[src/rtl/scaled_add_seq_pkg.sv]
// Shared types and helpers for the scaled_add_seq block.
// Holds the controller state encoding and the step-counter width helper.
// No logic; imported by the datapath and the top.
package scaled_add_seq_pkg;

  typedef enum logic [1:0] {
    S_IDLE = 2'd0,
    S_RUN  = 2'd1,
    S_DONE = 2'd2
  } state_t;

  // Counter must hold the value MUL_WIDTH itself, hence the +1.
  function automatic int cnt_width(input int mul_width);
    return (mul_width < 1) ? 1 : $clog2(mul_width + 1);
  endfunction

endpackage

[src/rtl/scaled_add_seq_if.sv]
// Request/response bundle for scaled_add_seq: operands in, scaled sum out.
// Ports: req_valid/req_ready + a/m/b/sat (request), resp_valid/resp_ready + out/ovf (response).
// master = requester/consumer side, slave = the arithmetic block.
interface scaled_add_seq_if #(
  parameter int WIDTH     = 8,
  parameter int MUL_WIDTH = 2
) ();

  logic                 req_valid;
  logic                 req_ready;
  logic [WIDTH-1:0]     a;
  logic [MUL_WIDTH-1:0] m;
  logic [WIDTH-1:0]     b;
  logic                 sat;
  logic                 resp_valid;
  logic                 resp_ready;
  logic [WIDTH-1:0]     out;
  logic                 ovf;

  modport master (
    output req_valid, a, m, b, sat, resp_ready,
    input  req_ready, resp_valid, out, ovf
  );

  modport slave (
    input  req_valid, a, m, b, sat, resp_ready,
    output req_ready, resp_valid, out, ovf
  );

endinterface

[src/rtl/scaled_add_seq_full_adder.sv]
// Purpose: N-bit unsigned adder with carry in/out, shared by every accumulate step.
// Latency: combinational, zero cycles.
// Backpressure: none; pure function of its inputs.
// Ports: a_i, b_i, cin_i -> sum_o, cout_o.
module scaled_add_seq_full_adder #(
  parameter int N = 11
) (
  input  logic [N-1:0] a_i,
  input  logic [N-1:0] b_i,
  input  logic         cin_i,
  output logic [N-1:0] sum_o,
  output logic         cout_o
);

  assign {cout_o, sum_o} = {1'b0, a_i} + {1'b0, b_i} + {{N{1'b0}}, cin_i};

endmodule

[src/rtl/scaled_add_seq.sv]
// Purpose: OUT = A*M + B by shift-and-add, one multiplier bit per cycle, optional saturation.
// Latency: accept at edge N, result valid after edge N+MUL_WIDTH, independent of data.
// Backpressure: result held in DONE until resp_ready; no new request accepted until back in IDLE.
// Ports: clk_i, n_rst_i (synchronous, active low), bus (slave side of scaled_add_seq_if).
module scaled_add_seq
  import scaled_add_seq_pkg::*;
#(
  parameter int WIDTH     = 8,
  parameter int MUL_WIDTH = 2
) (
  input  logic             clk_i,
  input  logic             n_rst_i,
  scaled_add_seq_if.slave  bus
);

  // One spare bit above WIDTH+MUL_WIDTH so the largest A*M+B never wraps.
  localparam int ACC_W = WIDTH + MUL_WIDTH + 1;
  localparam int MC_W  = WIDTH + MUL_WIDTH;
  localparam int CNT_W = cnt_width(MUL_WIDTH);

  state_t               state_q, state_d;
  logic [ACC_W-1:0]     acc_q, acc_d;
  logic [MC_W-1:0]      mcand_q, mcand_d;
  logic [MUL_WIDTH-1:0] mplr_q, mplr_d;
  logic [CNT_W-1:0]     cnt_q, cnt_d;
  logic                 sat_q, sat_d;
  logic [WIDTH-1:0]     out_q, out_d;
  logic                 ovf_q, ovf_d;

  logic [ACC_W-1:0]     add_sum;
  logic                 add_cout_unused; // accumulator is sized so this never sets

  scaled_add_seq_full_adder #(
    .N (ACC_W)
  ) u_add (
    .a_i    (acc_q),
    .b_i    ({1'b0, mcand_q}),
    .cin_i  (1'b0),
    .sum_o  (add_sum),
    .cout_o (add_cout_unused)
  );

  always_ff @(posedge clk_i) begin
    if (!n_rst_i) begin
      state_q <= S_IDLE;
      acc_q   <= '0;
      mcand_q <= '0;
      mplr_q  <= '0;
      cnt_q   <= '0;
      sat_q   <= 1'b0;
      out_q   <= '0;
      ovf_q   <= 1'b0;
    end else begin
      state_q <= state_d;
      acc_q   <= acc_d;
      mcand_q <= mcand_d;
      mplr_q  <= mplr_d;
      cnt_q   <= cnt_d;
      sat_q   <= sat_d;
      out_q   <= out_d;
      ovf_q   <= ovf_d;
    end
  end

  always_comb begin
    state_d = state_q;
    acc_d   = acc_q;
    mcand_d = mcand_q;
    mplr_d  = mplr_q;
    cnt_d   = cnt_q;
    sat_d   = sat_q;
    out_d   = out_q;
    ovf_d   = ovf_q;

    case (state_q)
      S_IDLE: begin
        if (bus.req_valid) begin
          acc_d   = ACC_W'(bus.b);
          mcand_d = MC_W'(bus.a);
          mplr_d  = bus.m;
          sat_d   = bus.sat;
          cnt_d   = CNT_W'(MUL_WIDTH);
          state_d = S_RUN;
        end
      end

      S_RUN: begin
        if (mplr_q[0]) begin
          acc_d = add_sum;
        end
        mcand_d = mcand_q << 1;
        mplr_d  = mplr_q >> 1;
        cnt_d   = cnt_q - CNT_W'(1);
        // Last step: fold the final accumulator into the registered result now,
        // so OUT/OVF are already valid on the first DONE cycle.
        if (cnt_q == CNT_W'(1)) begin
          ovf_d   = |acc_d[ACC_W-1:WIDTH];
          out_d   = (sat_q && ovf_d) ? {WIDTH{1'b1}} : acc_d[WIDTH-1:0];
          state_d = S_DONE;
        end
      end

      S_DONE: begin
        if (bus.resp_ready) begin
          state_d = S_IDLE;
        end
      end

      default: state_d = S_IDLE;
    endcase
  end

  assign bus.req_ready  = (state_q == S_IDLE);
  assign bus.resp_valid = (state_q == S_DONE);
  assign bus.out        = out_q;
  assign bus.ovf        = ovf_q;

`ifdef FORMAL
  // Shadow copies of the accepted operands; the working registers are shifted away.
  logic [WIDTH-1:0]     f_a_q, f_b_q;
  logic [MUL_WIDTH-1:0] f_m_q;
  logic [ACC_W-1:0]     f_full;

  always_ff @(posedge clk_i) begin
    if (state_q == S_IDLE && bus.req_valid) begin
      f_a_q <= bus.a;
      f_b_q <= bus.b;
      f_m_q <= bus.m;
    end
  end

  assign f_full = ACC_W'(f_a_q) * ACC_W'(f_m_q) + ACC_W'(f_b_q);

  always_comb begin
    if (state_q == S_DONE) begin
      assert (ovf_q == (|f_full[ACC_W-1:WIDTH]));
      assert (out_q == ((sat_q && ovf_q) ? {WIDTH{1'b1}} : f_full[WIDTH-1:0]));
    end
    assert (!(bus.req_ready && bus.resp_valid));
  end
`endif

endmodule

[src/flat_wrapper.sv]
// flat-port wrapper written by rule: the top's interface ports become plain ports
module scaled_add_seq_flat import scaled_add_seq_pkg::*;
#(
  parameter int WIDTH     = 8,
  parameter int MUL_WIDTH = 2
)
  (clk_i, n_rst_i, bus_req_valid, bus_a, bus_m, bus_b, bus_sat, bus_resp_ready, bus_req_ready, bus_resp_valid, bus_out, bus_ovf);
  scaled_add_seq_if #(.WIDTH(WIDTH), .MUL_WIDTH(MUL_WIDTH)) bus_i ();
  input  logic clk_i;
  input  logic n_rst_i;
  input wire logic [$bits(bus_i.req_valid)-1:0] bus_req_valid;
  input wire logic [$bits(bus_i.a)-1:0] bus_a;
  input wire logic [$bits(bus_i.m)-1:0] bus_m;
  input wire logic [$bits(bus_i.b)-1:0] bus_b;
  input wire logic [$bits(bus_i.sat)-1:0] bus_sat;
  input wire logic [$bits(bus_i.resp_ready)-1:0] bus_resp_ready;
  output wire logic [$bits(bus_i.req_ready)-1:0] bus_req_ready;
  output wire logic [$bits(bus_i.resp_valid)-1:0] bus_resp_valid;
  output wire logic [$bits(bus_i.out)-1:0] bus_out;
  output wire logic [$bits(bus_i.ovf)-1:0] bus_ovf;
  assign bus_i.req_valid = bus_req_valid;
  assign bus_i.a = bus_a;
  assign bus_i.m = bus_m;
  assign bus_i.b = bus_b;
  assign bus_i.sat = bus_sat;
  assign bus_i.resp_ready = bus_resp_ready;
  assign bus_req_ready = bus_i.req_ready;
  assign bus_resp_valid = bus_i.resp_valid;
  assign bus_out = bus_i.out;
  assign bus_ovf = bus_i.ovf;
  scaled_add_seq #(.WIDTH(WIDTH), .MUL_WIDTH(MUL_WIDTH)) u_core (.clk_i(clk_i), .n_rst_i(n_rst_i), .bus(bus_i));
endmodule
[config.mk]
export PLATFORM = ihp-sg13g2
export DESIGN_NAME = scaled_add_seq_flat
export DESIGN_NICKNAME = d
export VERILOG_FILES = /design/src/rtl/scaled_add_seq_pkg.sv /design/src/rtl/scaled_add_seq_if.sv /design/src/rtl/scaled_add_seq_full_adder.sv /design/src/rtl/scaled_add_seq.sv /design/src/flat_wrapper.sv
export SDC_FILE = /design/constraint.sdc
export NUM_CORES = 1
export LEC_CHECK = 0
export BUFFER_PORTS_ARGS = -buffer_cell sg13g2_buf_4
export CAP_MARGIN = 5
export CORE_MARGIN = 20
export CORE_UTILIZATION = 58
export CTS_BUF_LIST = sg13g2_buf_4 sg13g2_buf_8 sg13g2_buf_16
export DETAILED_ROUTE_END_ITERATION = 10
export GPL_TIMING_DRIVEN = 1
export PLACE_DENSITY = 0.92
export SLEW_MARGIN = 10
export SYNTH_ARGS = -nofsm -noshare
export SYNTH_HDL_FRONTEND = slang
export SYNTH_SLANG_ARGS = --single-unit
[constraint.sdc]
create_clock -name clk_i -period 2.5 [get_ports clk_i]
set_clock_uncertainty 0.2 [all_clocks]
set_input_delay 0.25 -clock clk_i [delete_from_list [all_inputs] [get_ports clk_i]]
set_output_delay 0.25 -clock clk_i [all_outputs]
set_load 0.05 [all_outputs]
* After elaboration in Yosys (flattened, before gate mapping)
Index checks and enable logic that the tools add are counted.
** Cells by class
- Add/sub/neg operators :: 2
- Eq/ne operators :: 6
- Multiplexer cells :: 15
- Reduce and logical (&&, ||, !) cells :: 8
** Operators by type and width (count)
- two-way mux 11 bit :: 3
- case mux 11 bit (2 select lines) :: 1
- case mux 10 bit (2 select lines) :: 1
- adder 11 x 10 -> 11 bit :: 1
- two-way mux 10 bit :: 1
- two-way mux 2 bit :: 5
- two-way mux 8 bit :: 1
- case mux 2 bit (2 select lines) :: 2
- case mux 2 bit (3 select lines) :: 1
- AND reduction 2 bit :: 3
- equality test 2 x 1 -> 1 bit, second input constant :: 2
- inequality test 2 bit, second input constant :: 2
- AND reduction 3 bit :: 1
- OR reduction 3 bit :: 1
- equality test 2 bit, second input constant :: 1
- logical NOT 2 bit :: 1
- inequality test 2 x 1 -> 1 bit, second input constant :: 1
- nonzero test 2 bit :: 1
- subtractor 2 x 1 -> 2 bit, second input constant :: 1
- logical AND 1 bit :: 1
** Storage, ports and cells
- Register bits :: 37
- Input bits :: 23
- Output and inout port bits :: 11
- Logic and storage cells :: 39

* Depth between registers and ports, before layout
Gate-level depths: netlist of run 1.
- Word-level depth :: 6
- Mapped depth :: 10
- Mapped depth without buffers :: 9

* Cells and area by module
A second synthesis of run 1 with hierarchy kept.
** Unflattened totals
- Cell total of the unflattened synthesis :: 318
- Area total of the unflattened synthesis :: 4771.7 sq um
** By module, submodules not included
- scaled_add_seq :: times used 1, cells each 213, area each 3643.2 sq um, seq. area each 1812.6 sq um
- scaled_add_seq_full_adder :: times used 1, cells each 105, area each 1128.5 sq um, seq. area each 0.0 sq um

* Worst setup path before layout of run 1
OpenSTA, ideal clock, no wires.
- Kind :: register to register
- Start point :: reg u_core.mcand_q[0]
- End point :: reg u_core.out_q[4], in the netlist u_core.bus.out[4]
- Library setup time :: 0.125 ns
- Data arrival time :: 1.464 ns
- Data required time :: 2.175 ns
- Slack :: 0.710 ns
- Cell stages (with the launch flop) :: 10
- Path buffers :: 0
- Clock period less this slack :: 1.790 ns
- Path through :: dfrbpq_1 > a22oi_1 > nor4_2 > nor4_1 > nor4_1 > mux2_2 > xnor2_1 > nand2_2 > a21oi_2 > a21oi_1
** On the way
- Longest elaborated chain between the ends :: 6
** Ends and longest elaborated chain
- from (decl) :: RTL line scaled_add_seq.sv:23 : logic [MC_W-1:0] mcand_q, mcand_d;
- from (signal assigned) :: RTL line scaled_add_seq.sv:56 : mcand_q <= mcand_d;
- adder 11 x 10 -> 11 bit (*) :: RTL line scaled_add_seq_full_adder.sv:15 : assign {cout_o, sum_o} = {1'b0, a_i} + {1'b0, b_i} + {{N{1'b0}}, cin_i};
- two-way mux 11 bit (*) :: RTL line scaled_add_seq.sv:88 : if (mplr_q[0]) begin
- two-way mux 11 bit (*) :: RTL line scaled_add_seq.sv:75 : case (state_q)
- OR reduction 3 bit :: RTL line scaled_add_seq.sv:97 : ovf_d = |acc_d[ACC_W-1:WIDTH];
- logical AND 1 bit :: RTL line scaled_add_seq.sv:98 : out_d = (sat_q && ovf_d) ? {WIDTH{1'b1}} : acc_d[WIDTH-1:0];
- two-way mux 8 bit (*) :: RTL line scaled_add_seq.sv:98
- to (signal assigned) :: RTL line scaled_add_seq.sv:60 : out_q <= out_d;
- to (decl) :: RTL line scaled_add_seq.sv:27 : logic [WIDTH-1:0] out_q, out_d;
Every way passes the cells marked *; elsewhere a longest branch is shown, timed or not. The select of a mux whose other input is x is not followed.
A chain may end at the register's enable or synchronous reset.

* Final worst setup path of run 1
- Start point :: reg u_core.mcand_q[0]
- End point :: reg u_core.out_q[5], in the netlist u_core.bus.out[5]
The elaborated chain is that of the path after synthesis.

==> flow_summary.json, run 1 <==
{
  "finalCriticalPeriod_ns": 2.059,
  "cts_sinks": 37,
  "nets": 422,
  "grt_max_degree": 9,
  "ys.warnings.count": 1,
  "synth_compound_area_share_pct": 21.79,
  "synth.avg_cell_area_sq_um": 13.85,
  "synth_comb_area_leader": "simple AND/OR/NAND/NOR gates",
  "multiInputGateArea_sq_um": 2315,
  "synth-xor-area-share_pct": 5.040,
  "wl_um": 8785,
  "cts-root-buf": "buf_4",
  "hold_class": "input pin to register",
  "fmax_mhz": 485.8,
  "grt_usage_pct": 7.804,
  "tritoncts": "done",
  "rsz0062_at_grt": "false",
  "clk_pin_slew_worst_paths_ns": 0.04,
  "drv_cap": 0,
  "synth_cell_types": 32,
  "syn-cell-area_sq_um": 4320,
  "status": "finished, final reports clean",
  "drive_gt1_share_pct": 12.75,
  "synthToLayoutAreaGrowth_pct": 22.01,
  "ant_nets": 0,
  "gr-total-overflow": 0,
  "initial_core_util_pct": 60.46,
  "finalCritPeriodShare_pct": 82.34,
  "routabilityCongestion": 0.4855,
  "hold_viol_final": 0,
  "p_leak_uw": 0.1472,
  "rr_worst_depth": 9,
  "ios": 34,
  "nFillCells": 335,
  "dp_slack_ns": 0.4908,
  "finalPower_uw": 1355,
  "drtIter0Drc": 188,
  "antenna_found_initial": 0,
  "clock_latency_ns": 0.23,
  "cp_max_fo": 8,
  "cts_max_level": 3,
  "fp.dieH_um": 126.3,
  "ys_seq_area_share_pct": 41.96,
  "critPathKind": "register to register",
  "worst_slack_ns": 0.4414,
  "slew_headroom_pct": 86.10,
  "die_w_um": 126.3,
  "drv_fanout": 0,
  "critPathCaptureType": "register",
  "synth-simple-area-share_pct": 25.45,
  "coreArea_sq_um": 7145,
  "crit_required_ns": 2.41,
  "arrival_ns": 1.97,
  "synthFlopType": "dfrbpq_1",
  "synthMuxAreaShare_pct": 1.302,
  "post-route-drc-count": 0,
  "viasPerCell": 6.150,
  "first_global_vias": 2336,
  "clockBufferDepth": 2,
  "dp_hpwl_um": 6929,
  "post-cts-setup-buffers": 0,
  "setup_viol": 0,
  "worst_pin_slew_ns": 0.3485,
  "io_buffers": 33,
  "cts_made_buffers": 9,
  "tns_ns": 0,
  "vias": 2460,
  "peakVddDrop_v": 0.001912,
  "power_density_nw_per_um2": 257.0,
  "dieArea_sq_um": 15950,
  "startpoint_type": "register",
  "syn_inst": 312,
  "seq_area_sq_um": 1813,
  "grt_pass1_wl_um": 14080,
  "holdPathStages": 3,
  "antenna_cells": 0,
  "rows": 22,
  "ys_ff_latch": 37,
  "slew_violations": 0,
  "drt_pass1_iterations": 4,
  "post_drt_wl_per_cell_um": 21.96,
  "tap_cells": 0
}
[sequential cells by signal (all words and copies together), names as in the netlist]
register,cells
u_core.mcand_q,10
u_core.sat_q,1
u_core.bus.ovf,1
u_core.cnt_q,2
u_core.acc_q,11
u_core.state_q,2
u_core.mplr_q,2
u_core.bus.out,8
[worst max-delay path: stages (launching register included)]
cell and delay, ns:
dfrbpq_1 0.23, a22oi_1 0.12, nor4_2 0.35, nor4_1 0.16, or4_1 0.25, o21ai_1 0.11
nand4_1 0.21, a21oi_1 0.18, nor3_1 0.08, nor2_1 0.06
[synthesized netlist by cell type (3+ instances only)]
cell	count	area, sq um
o21ai_1	37	335.7
nand2_1	42	304.8
nand4_1	3	32.66
nand2b_1	5	45.36
a221oi_1	6	87.09
nand3_1	4	36.29
inv_1	12	65.32
xnor2_1	5	72.58
dfrbpq_1	37	1813
nor4_1	6	65.32
a22oi_1	11	119.3
nor2_1	46	333.8
nor3_1	8	72.58
a21oi_1	38	344.7
buf_1	14	101.6
and2_1	3	27.22
or2_1	6	54.43
xor2_1	10	145.2
[power breakdown]
group / total [uW] / internal, uW / switching, uW
clock network: 274 / 135 / 139
logic: 202 / 81.9 / 120
registers: 879 / 846 / 32.5
[layer usage]
metal	vias to the layer above	part of all wire, %	GRT usage [%]	wire length, um
Metal1	1251	-	-	-
Metal2	1099	54	21.21	4702
Metal3	108	41	11.32	3613
Metal4	2	5.2	0	461
Metal5	-	0.091	0	8
[cell families after synthesis]
group / count (synthesis)
AOI/OAI and AO/OA: 96
xor gates and xnor gates: 15
buffers and inverters: 28
DFF: 37
muxes: 3
other: 1
and+or+nand+nor: 132
[what timing repair did]
item / 4_1_cts / 5_1_grt
hold buffers: 1 / 0
gates resized for setup: 0 / 0
setup endpoints to repair: 0 / 0
hold endpoints to repair: 3 / 0
[cell type report]
class | count | share of cell area, %
clock buffer | 9 | 2.478
clock inverter | 3 | 0.3098
inverter | 12 | 1.239
multi-input combinational | 246 | 43.92
sequential | 37 | 34.39
tie | 37 | 5.095
timing repair buffer | 56 | 12.56
[placed cells by master, fill, tap and decap left out, types with 4 or more instances in the layout]
cell type  instances
a21oi_1           38
a221oi_1           6
a22oi_1           11
buf_1             21
buf_4             43
dfrbpq_1          37
inv_1             15
nand2_1           42
nand2b_1           5
nand3_1            4
nor2_1            46
nor3_1             8
nor4_1             6
o21ai_1           37
or2_1              6
tiehi             37
xnor2_1            5
xor2_1            10
[path summary, 6_finish.rpt]
path / from / endpoint / slack, ns
max: u_core.mcand_q[0]$_SDFFE_PN0P_ / u_core.bus.out[5]$_SDFFE_PN0P_ / 0.44
min: bus_sat / u_core.sat_q$_SDFFE_PN0P_ / 0.01
max reg2reg: u_core.mcand_q[0]$_SDFFE_PN0P_ / u_core.bus.out[5]$_SDFFE_PN0P_ / 0.44
min reg2reg: u_core.mplr_q[0]$_SDFFE_PN0P_ / u_core.mplr_q[0]$_SDFFE_PN0P_ / 0.11
[through the flow]
stage | utilization [%] | cell area, sq um | cells | hold WS [ns]
floorplan | - | 4581 | 348 | 0.1026
global placement | 71.48 | 5108 | 387 | 0.1054
detailed placement | 71.48 | 5108 | 387 | 0.1052
CTS | 73.77 | 5271 | 400 | 0.004361
global route | 73.77 | 5271 | 400 | 0.01362
finish | 73.77 | 5271 | 400 | 0.01077
Note: power is estimated with default switching activity, not from simulation.
==> run 2: changes to the inputs <==
--- a/config.mk
+++ b/config.mk
@@ -5,10 +5,11 @@
 export SDC_FILE = /design/constraint.sdc
 export NUM_CORES = 1
 export LEC_CHECK = 0
+export ABC_AREA = 1
 export BUFFER_PORTS_ARGS = -buffer_cell sg13g2_buf_4
 export CAP_MARGIN = 5
 export CORE_MARGIN = 20
-export CORE_UTILIZATION = 58
+export CORE_UTILIZATION = 57
 export CTS_BUF_LIST = sg13g2_buf_4 sg13g2_buf_8 sg13g2_buf_16
 export DETAILED_ROUTE_END_ITERATION = 10
 export GPL_TIMING_DRIVEN = 1
==> constraint.sdc (replaced) <==
create_clock -name clk_i -period 2.1 [get_ports clk_i]
set_clock_uncertainty 0.2 [all_clocks]
set_input_delay 0.21 -clock clk_i [delete_from_list [all_inputs] [get_ports clk_i]]
set_output_delay 0.21 -clock clk_i [all_outputs]
set_load 0.05 [all_outputs]
==> run 2 against run 1 <==
Register-to-register slack got worse by 0.28 ns. Setup slack worse by 0.28 ns. Non-clock buffer count up 2. Combinational power up 27%. Global-route usage down 0.83 points. Die area is 5.2% lower. Maximum frequency is 6.0% higher. Synthesized cell count shrank 10%. Critical path type unchanged. Largest cell class unchanged. Largest power group unchanged. Highest routed layer unchanged.
==> flow_summary.json, run 2 <==
{
  "status": "finished, final reports clean",
  "worst_slack_ns": 0.1578,
  "hold_class": "input pin to register",
  "post-route-drc-count": 0,
  "arrival_ns": 1.84,
  "post_drt_wl_per_cell_um": 20.42,
  "finalCritPeriodShare_pct": 92.48,
  "synth.avg_cell_area_sq_um": 14.02,
  "ys_ff_latch": 37,
  "drtIter0Drc": 166,
  "setup_viol": 0,
  "p_leak_uw": 0.1264,
  "syn-cell-area_sq_um": 3926,
  "vias": 2087,
  "metal4_usage_pct": 0,
  "top_usage_layer": "Metal2",
  "peakVddDrop_v": 0.003163,
  "ys.warnings.count": 1,
  "top_register": "u_core.acc_q",
  "synthToLayoutAreaGrowth_pct": 26.53,
  "crit_required_ns": 2.00,
  "drv_cap": 0,
  "worst_pin_slew_ns": 0.3023,
  "cp_max_fo": 8,
  "rows": 21,
  "tns_ns": 0,
  "seq_area_sq_um": 1818,
  "cts_sinks": 37,
  "slew_headroom_pct": 87.95,
  "startpoint_type": "register",
  "clockBufferDepth": 2,
  "gr-total-overflow": 0,
  "power.share.switching_pct": 21.14,
  "p_int_uw": 1279,
  "viasPerCell": 5.565,
  "antenna_found_initial": 0,
  "coreArea_sq_um": 6554,
  "holdPathStages": 3,
  "power_frac_comb_pct": 15.8,
  "dp_slack_ns": 0.1580,
  "die_w_um": 123.0,
  "synth.largest_area_cell": "dfrbpq_1",
  "grt_pass1_wl_um": 11860,
  "critPathCaptureType": "register",
  "cts-root-buf": "buf_4",
  "ys_top_cells_by_area": "dfrbpq_1 46%, a21oi_1 12%, o21ai_1 7.9%, nand2_1 7.4%, nor2_1 3.9%",
  "yosysMostFrequentCell": "a21oi_1",
  "power_density_nw_per_um2": 326.5,
  "largest_reg_flops": 11,
  "initial_core_util_pct": 59.91,
  "nFillCells": 308,
  "layout_commonest_cell": "a21oi_1",
  "critPathKind": "register to register",
  "grt_usage_pct": 6.972,
  "wl_um": 7658,
  "hold_slack_ns": 0.01886,
  "grt_max_degree": 9,
  "grtUsagemetal3_pct": 10.34,
  "slew_violations": 0,
  "synth_cell_types": 23,
  "io_buffers": 33,
  "ant_nets": 0,
  "dieArea_sq_um": 15130,
  "syn_inst": 280,
  "synthFlopType": "dfrbpq_1",
  "drt_pass1_iterations": 4,
  "cts_max_level": 3,
  "hold_viol_final": 0,
  "tritoncts": "done",
  "synth_top_area_share_pct": 46.17,
  "ys_seq_area_share_pct": 46.17,
  "fp.dieH_um": 123.0,
  "dp_hpwl_um": 5990,
  "synthTopCellsByCount": "52 x a21oi_1, 40 x nand2_1, 37 x dfrbpq_1",
  "tap_cells": 0,
  "cts_made_buffers": 9,
  "r2r_slack_ns": 0.16,
  "drive_gt1_share_pct": 16.53,
  "grt_use_metal2_pct": 18.60,
  "clk_pin_slew_worst_paths_ns": 0.04,
  "first_global_vias": 1907,
  "rsz0062_at_grt": "false",
  "rr_worst_depth": 21,
  "antenna_cells": 0,
  "seqPwrFrac_pct": 64.4,
  "clock_latency_ns": 0.23,
  "ios": 34,
  "clkPwrFrac_pct": 19.8,
  "nets": 397,
  "drv_fanout": 0,
  "routabilityCongestion": 0.5200,
  "mostFrequentLayoutCells": "52 x a21oi_1, 42 x buf_4, 40 x nand2_1",
  "finalCriticalPeriod_ns": 1.942,
  "switchingPower_uw": 342.8,
  "multiInputGateArea_sq_um": 1891,
  "fmax_mhz": 514.9
}
## run 2: cell count changes after synthesis, sizes merged, moves of 7 or more
cell | previous run | this run
nand2 | 43 | 52
buf | 16 | 9
nand3 | 4 | 11
nor3 | 10 | 1
a21oi | 40 | 52
inv | 12 | 22
nor4 | 7 | 0
nor2b | 1 | 12
nor2 | 46 | 23
## run 2: path summary, 6_finish.rpt
path,start,to
hold / removal,bus_b[2],u_core.acc_q[2]$_SDFFE_PN0P_
setup reg to reg,u_core.mcand_q[0]$_SDFFE_PN0P_,u_core.bus.out[2]$_SDFFE_PN0P_
hold reg to reg,u_core.cnt_q[0]$_SDFFE_PN0P_,u_core.cnt_q[0]$_SDFFE_PN0P_
setup / recovery,u_core.mcand_q[0]$_SDFFE_PN0P_,u_core.bus.out[2]$_SDFFE_PN0P_
## run 2: area by class of cell
class | instances | area share [%]
multi-input combinational | 209 | 38.06
clock inverter | 3 | 0.3287
inverter | 22 | 2.411
clock buffer | 9 | 2.630
sequential | 37 | 36.60
timing repair buffer | 58 | 14.57
tie | 37 | 5.405
## run 2: kinds of logic (layout without fill, tap and decap cells)
kind of cell           after synthesis  in the layout  share of synthesized area (%)
AND/OR/NAND/NOR                    107            107                          22.83
flip-flops                          37             37                          46.17
XOR/XNOR                            11             11                          4.067
buffers and inverters               33             92                          5.499
AO/OA/AOI/OAI                       91             91                          21.25
other                                1             37                         0.1849
## run 2: timing repair
| item | CTS | global route |
|---|---|---|
| setup endpoints to repair | 0 | 8 |
| setup buffers | 0 | 1 |
| resized for setup | 0 | 3 |
| hold buffers | 6 | 1 |
| hold endpoints to repair | 10 | 1 |
## run 2: power by group through the flow
stage | Combinational [uW] | Sequential (uW) | Clock (uW)
floorplan | 163 | 1050 | 0
global placement | 233 | 1050 | 0
detailed placement | 242 | 1050 | 0
CTS | 251 | 1040 | 331
global route | 281 | 1050 | 353
finish | 256 | 1040 | 322
## run 2: worst max-delay path: stages (launching register included)
cell      delay [ns]
dfrbpq_2        0.21
nand2_2         0.07
o21ai_1         0.14
nand2_1         0.09
nand2_2         0.05
nand2_2         0.05
nand2_2         0.05
nand2_2         0.05
nand2_2         0.05
nand2_2         0.05
nand2_2         0.05
nand2_2         0.06
nand3_1         0.08
nand3_1         0.09
nand2_1         0.06
nand2_1         0.05
nand2_1         0.04
nand2_1         0.08
nor2b_2         0.07
nand2_2         0.06
nand2_2         0.08
a21oi_1         0.09
## run 2: metal layers
metal	routed length, um	share of wire [%]
Metal4	300	3.9
Metal2	4032	53
Metal3	3318	43
Metal5	6	0.078
## run 2: per-stage QoR
| step | total power [uW] | instance area [sq um] | util, % | instances |
|---|---|---|---|---|
| after floorplan | 1214 | 4188 | - | 316 |
| after global routing | 1681 | 4968 | 75.80 | 375 |
| final | 1622 | 4968 | 75.80 | 375 |
| after detailed placement | 1295 | 4694 | 71.62 | 355 |
| after global placement | 1284 | 4694 | 71.62 | 355 |
| after CTS | 1623 | 4939 | 75.36 | 373 |
==> run 3: changes to the inputs <==
--- a/config.mk
+++ b/config.mk
@@ -9,11 +9,11 @@
 export BUFFER_PORTS_ARGS = -buffer_cell sg13g2_buf_4
 export CAP_MARGIN = 5
 export CORE_MARGIN = 20
-export CORE_UTILIZATION = 57
+export CORE_UTILIZATION = 30
 export CTS_BUF_LIST = sg13g2_buf_4 sg13g2_buf_8 sg13g2_buf_16
 export DETAILED_ROUTE_END_ITERATION = 10
 export GPL_TIMING_DRIVEN = 1
-export PLACE_DENSITY = 0.92
+export PLACE_DENSITY_LB_ADDON = 0.08
 export SLEW_MARGIN = 10
 export SYNTH_ARGS = -nofsm -noshare
 export SYNTH_HDL_FRONTEND = slang
==> run 3 against run 2 <==
Critical endpoint is now u_core.bus.out[1]$_SDFFE_PN0P_. Largest power group unchanged. Highest routed layer is now Metal4. First-iteration DRC count decreased by 54%. Register-to-register slack about the same. Via count decreased by 4.6%. Critical path type unchanged. Die area increased by 58%.
==> flow_summary.json, run 3 (synthesis results as in run 2) <==
{
  "post_drt_wl_per_cell_um": 21.19,
  "arrival_ns": 1.85,
  "cts_max_level": 3,
  "power_density_nw_per_um2": 328.3,
  "finalPower_uw": 1641,
  "hold_slack_ns": 0.01529,
  "drv_cap": 0,
  "cts_made_buffers": 9,
  "dieArea_sq_um": 23840,
  "drt_pass1_iterations": 4,
  "grt_pass1_wl_um": 12770,
  "tns_ns": 0,
  "clock_latency_ns": 0.24,
  "cp_max_fo": 8,
  "hold_class": "input pin to register",
  "vias": 1992,
  "post-route-drc-count": 0,
  "routabilityCongestion": 0.4903,
  "multiInputGateArea_sq_um": 1901,
  "dp_hpwl_um": 6181,
  "clockBufferDepth": 2,
  "crit_required_ns": 2.01,
  "io_buffers": 33,
  "antenna_cells": 0,
  "critPathCaptureType": "register",
  "peakVddDrop_v": 0.003496,
  "rows": 29,
  "slew_headroom_pct": 92.20,
  "tap_cells": 0,
  "antenna_found_initial": 0,
  "worst_pin_slew_ns": 0.1957,
  "layout_commonest_cell": "a21oi_1",
  "cts-root-buf": "buf_4",
  "grt_usage_pct": 4.858,
  "clk_pin_slew_worst_paths_ns": 0.05,
  "gr-total-overflow": 0,
  "first_global_vias": 2043,
  "grt_max_degree": 9,
  "critPathKind": "register to register",
  "viasPerCell": 5.298,
  "finalCriticalPeriod_ns": 1.932,
  "nets": 398,
  "slew_violations": 0,
  "wl_metal2_um": 4337,
  "instances_no_fill": 376,
  "ios": 34,
  "p_leak_uw": 0.4887,
  "metal3_wirelength_um": 3544,
  "die_w_um": 154.4,
  "wl_um": 7968,
  "mostFrequentLayoutCells": "50 x a21oi_1, 42 x buf_4, 40 x nand2_1",
  "finalCritPeriodShare_pct": 92.02,
  "startpoint_type": "register",
  "worst_slack_ns": 0.1676,
  "initial_core_util_pct": 31.35,
  "hold_viol_final": 0,
  "drive_gt1_share_pct": 17.82,
  "rsz0062_at_grt": "false",
  "top_register": "u_core.acc_q",
  "dp_slack_ns": 0.1781,
  "drtIter0Drc": 76,
  "coreArea_sq_um": 12520,
  "ant_nets": 0,
  "placed_cells": 357,
  "drv_fanout": 0,
  "route.metal4.wl_um": 86,
  "fp.dieH_um": 154.4,
  "status": "finished, final reports clean",
  "tritoncts": "done",
  "synthToLayoutAreaGrowth_pct": 27.26,
  "nFillCells": 833,
  "fmax_mhz": 517.5,
  "largest_reg_flops": 11,
  "setup_viol": 0,
  "seq_area_sq_um": 1820,
  "cts_sinks": 37
}
## run 3: cell types whose count changed in the layout (fill, tap and decap cells not counted), sizes merged
cell and change:
dlygate4sd3 -1, buf +2
## run 3: final timing paths
check                                 start                              to  slack, ns  depth (start not counted)
max          u_core.mcand_q[0]$_SDFFE_PN0P_  u_core.bus.out[1]$_SDFFE_PN0P_       0.17                         22
min                                bus_b[0]    u_core.acc_q[0]$_SDFFE_PN0P_       0.02                          3
max reg2reg  u_core.mcand_q[0]$_SDFFE_PN0P_  u_core.bus.out[1]$_SDFFE_PN0P_       0.17                         22
min reg2reg       u_core.sat_q$_SDFFE_PN0P_       u_core.sat_q$_SDFFE_PN0P_       0.10                          2
## run 3: where the power goes
part	internal [uW]	total, uW	switching [uW]
combinational	108	254	146
clock	161	343	181
sequential	1010	1040	31.7
## run 3: stage by stage
step	util (%)	area, sq um
floorplan	-	4188
global placement	37.61	4710
detailed placement	37.61	4710
CTS	39.44	4939
global route	39.90	4997
finish	39.90	4997
## run 3: repair_timing
action / 4_1_cts / 5_1_grt
hold buffers: 5 / 1
resized for setup: 0 / 6
hold endpoints to repair: 5 / 1
setup buffers: 0 / 1
endpoints found under the setup margin: 0 / 8
## run 3: per-layer routing
layer	share of wire [%]	global-route usage (%)	vias to the layer above
Metal1	-	-	1109
Metal5	0	0	-
Metal4	1.1	0	0
Metal3	44	7.797	20
Metal2	54	12.15	863
## run 3: critical path, cell delays in order, from the launching register on
cell and delay (ns):
dfrbpq_2 0.21, nand2_2 0.07, o21ai_1 0.15, nand2_1 0.10, nand2_2 0.05, nand2_2 0.05
nand2_2 0.05, nand2_2 0.05, nand2_2 0.05, nand2_2 0.05, nand2_2 0.04, nand2_2 0.06
nand3_1 0.08, nand3_1 0.08, nand2_1 0.06, nand2_1 0.05, nand2_1 0.04, nand2_1 0.07
nor2b_2 0.06, nand2_2 0.06, nand2_2 0.04, buf_8 0.08, a21oi_1 0.06
## run 3: area by class of cell
class / count / share of cell area, %
Multi-Input combinational cell: 209 / 38.05
Clock inverter: 3 / 0.3268
Inverter: 22 / 2.397
Timing Repair Buffer: 59 / 14.81
Clock buffer: 9 / 2.614
Sequential cell: 37 / 36.42
Tie cell: 37 / 5.374
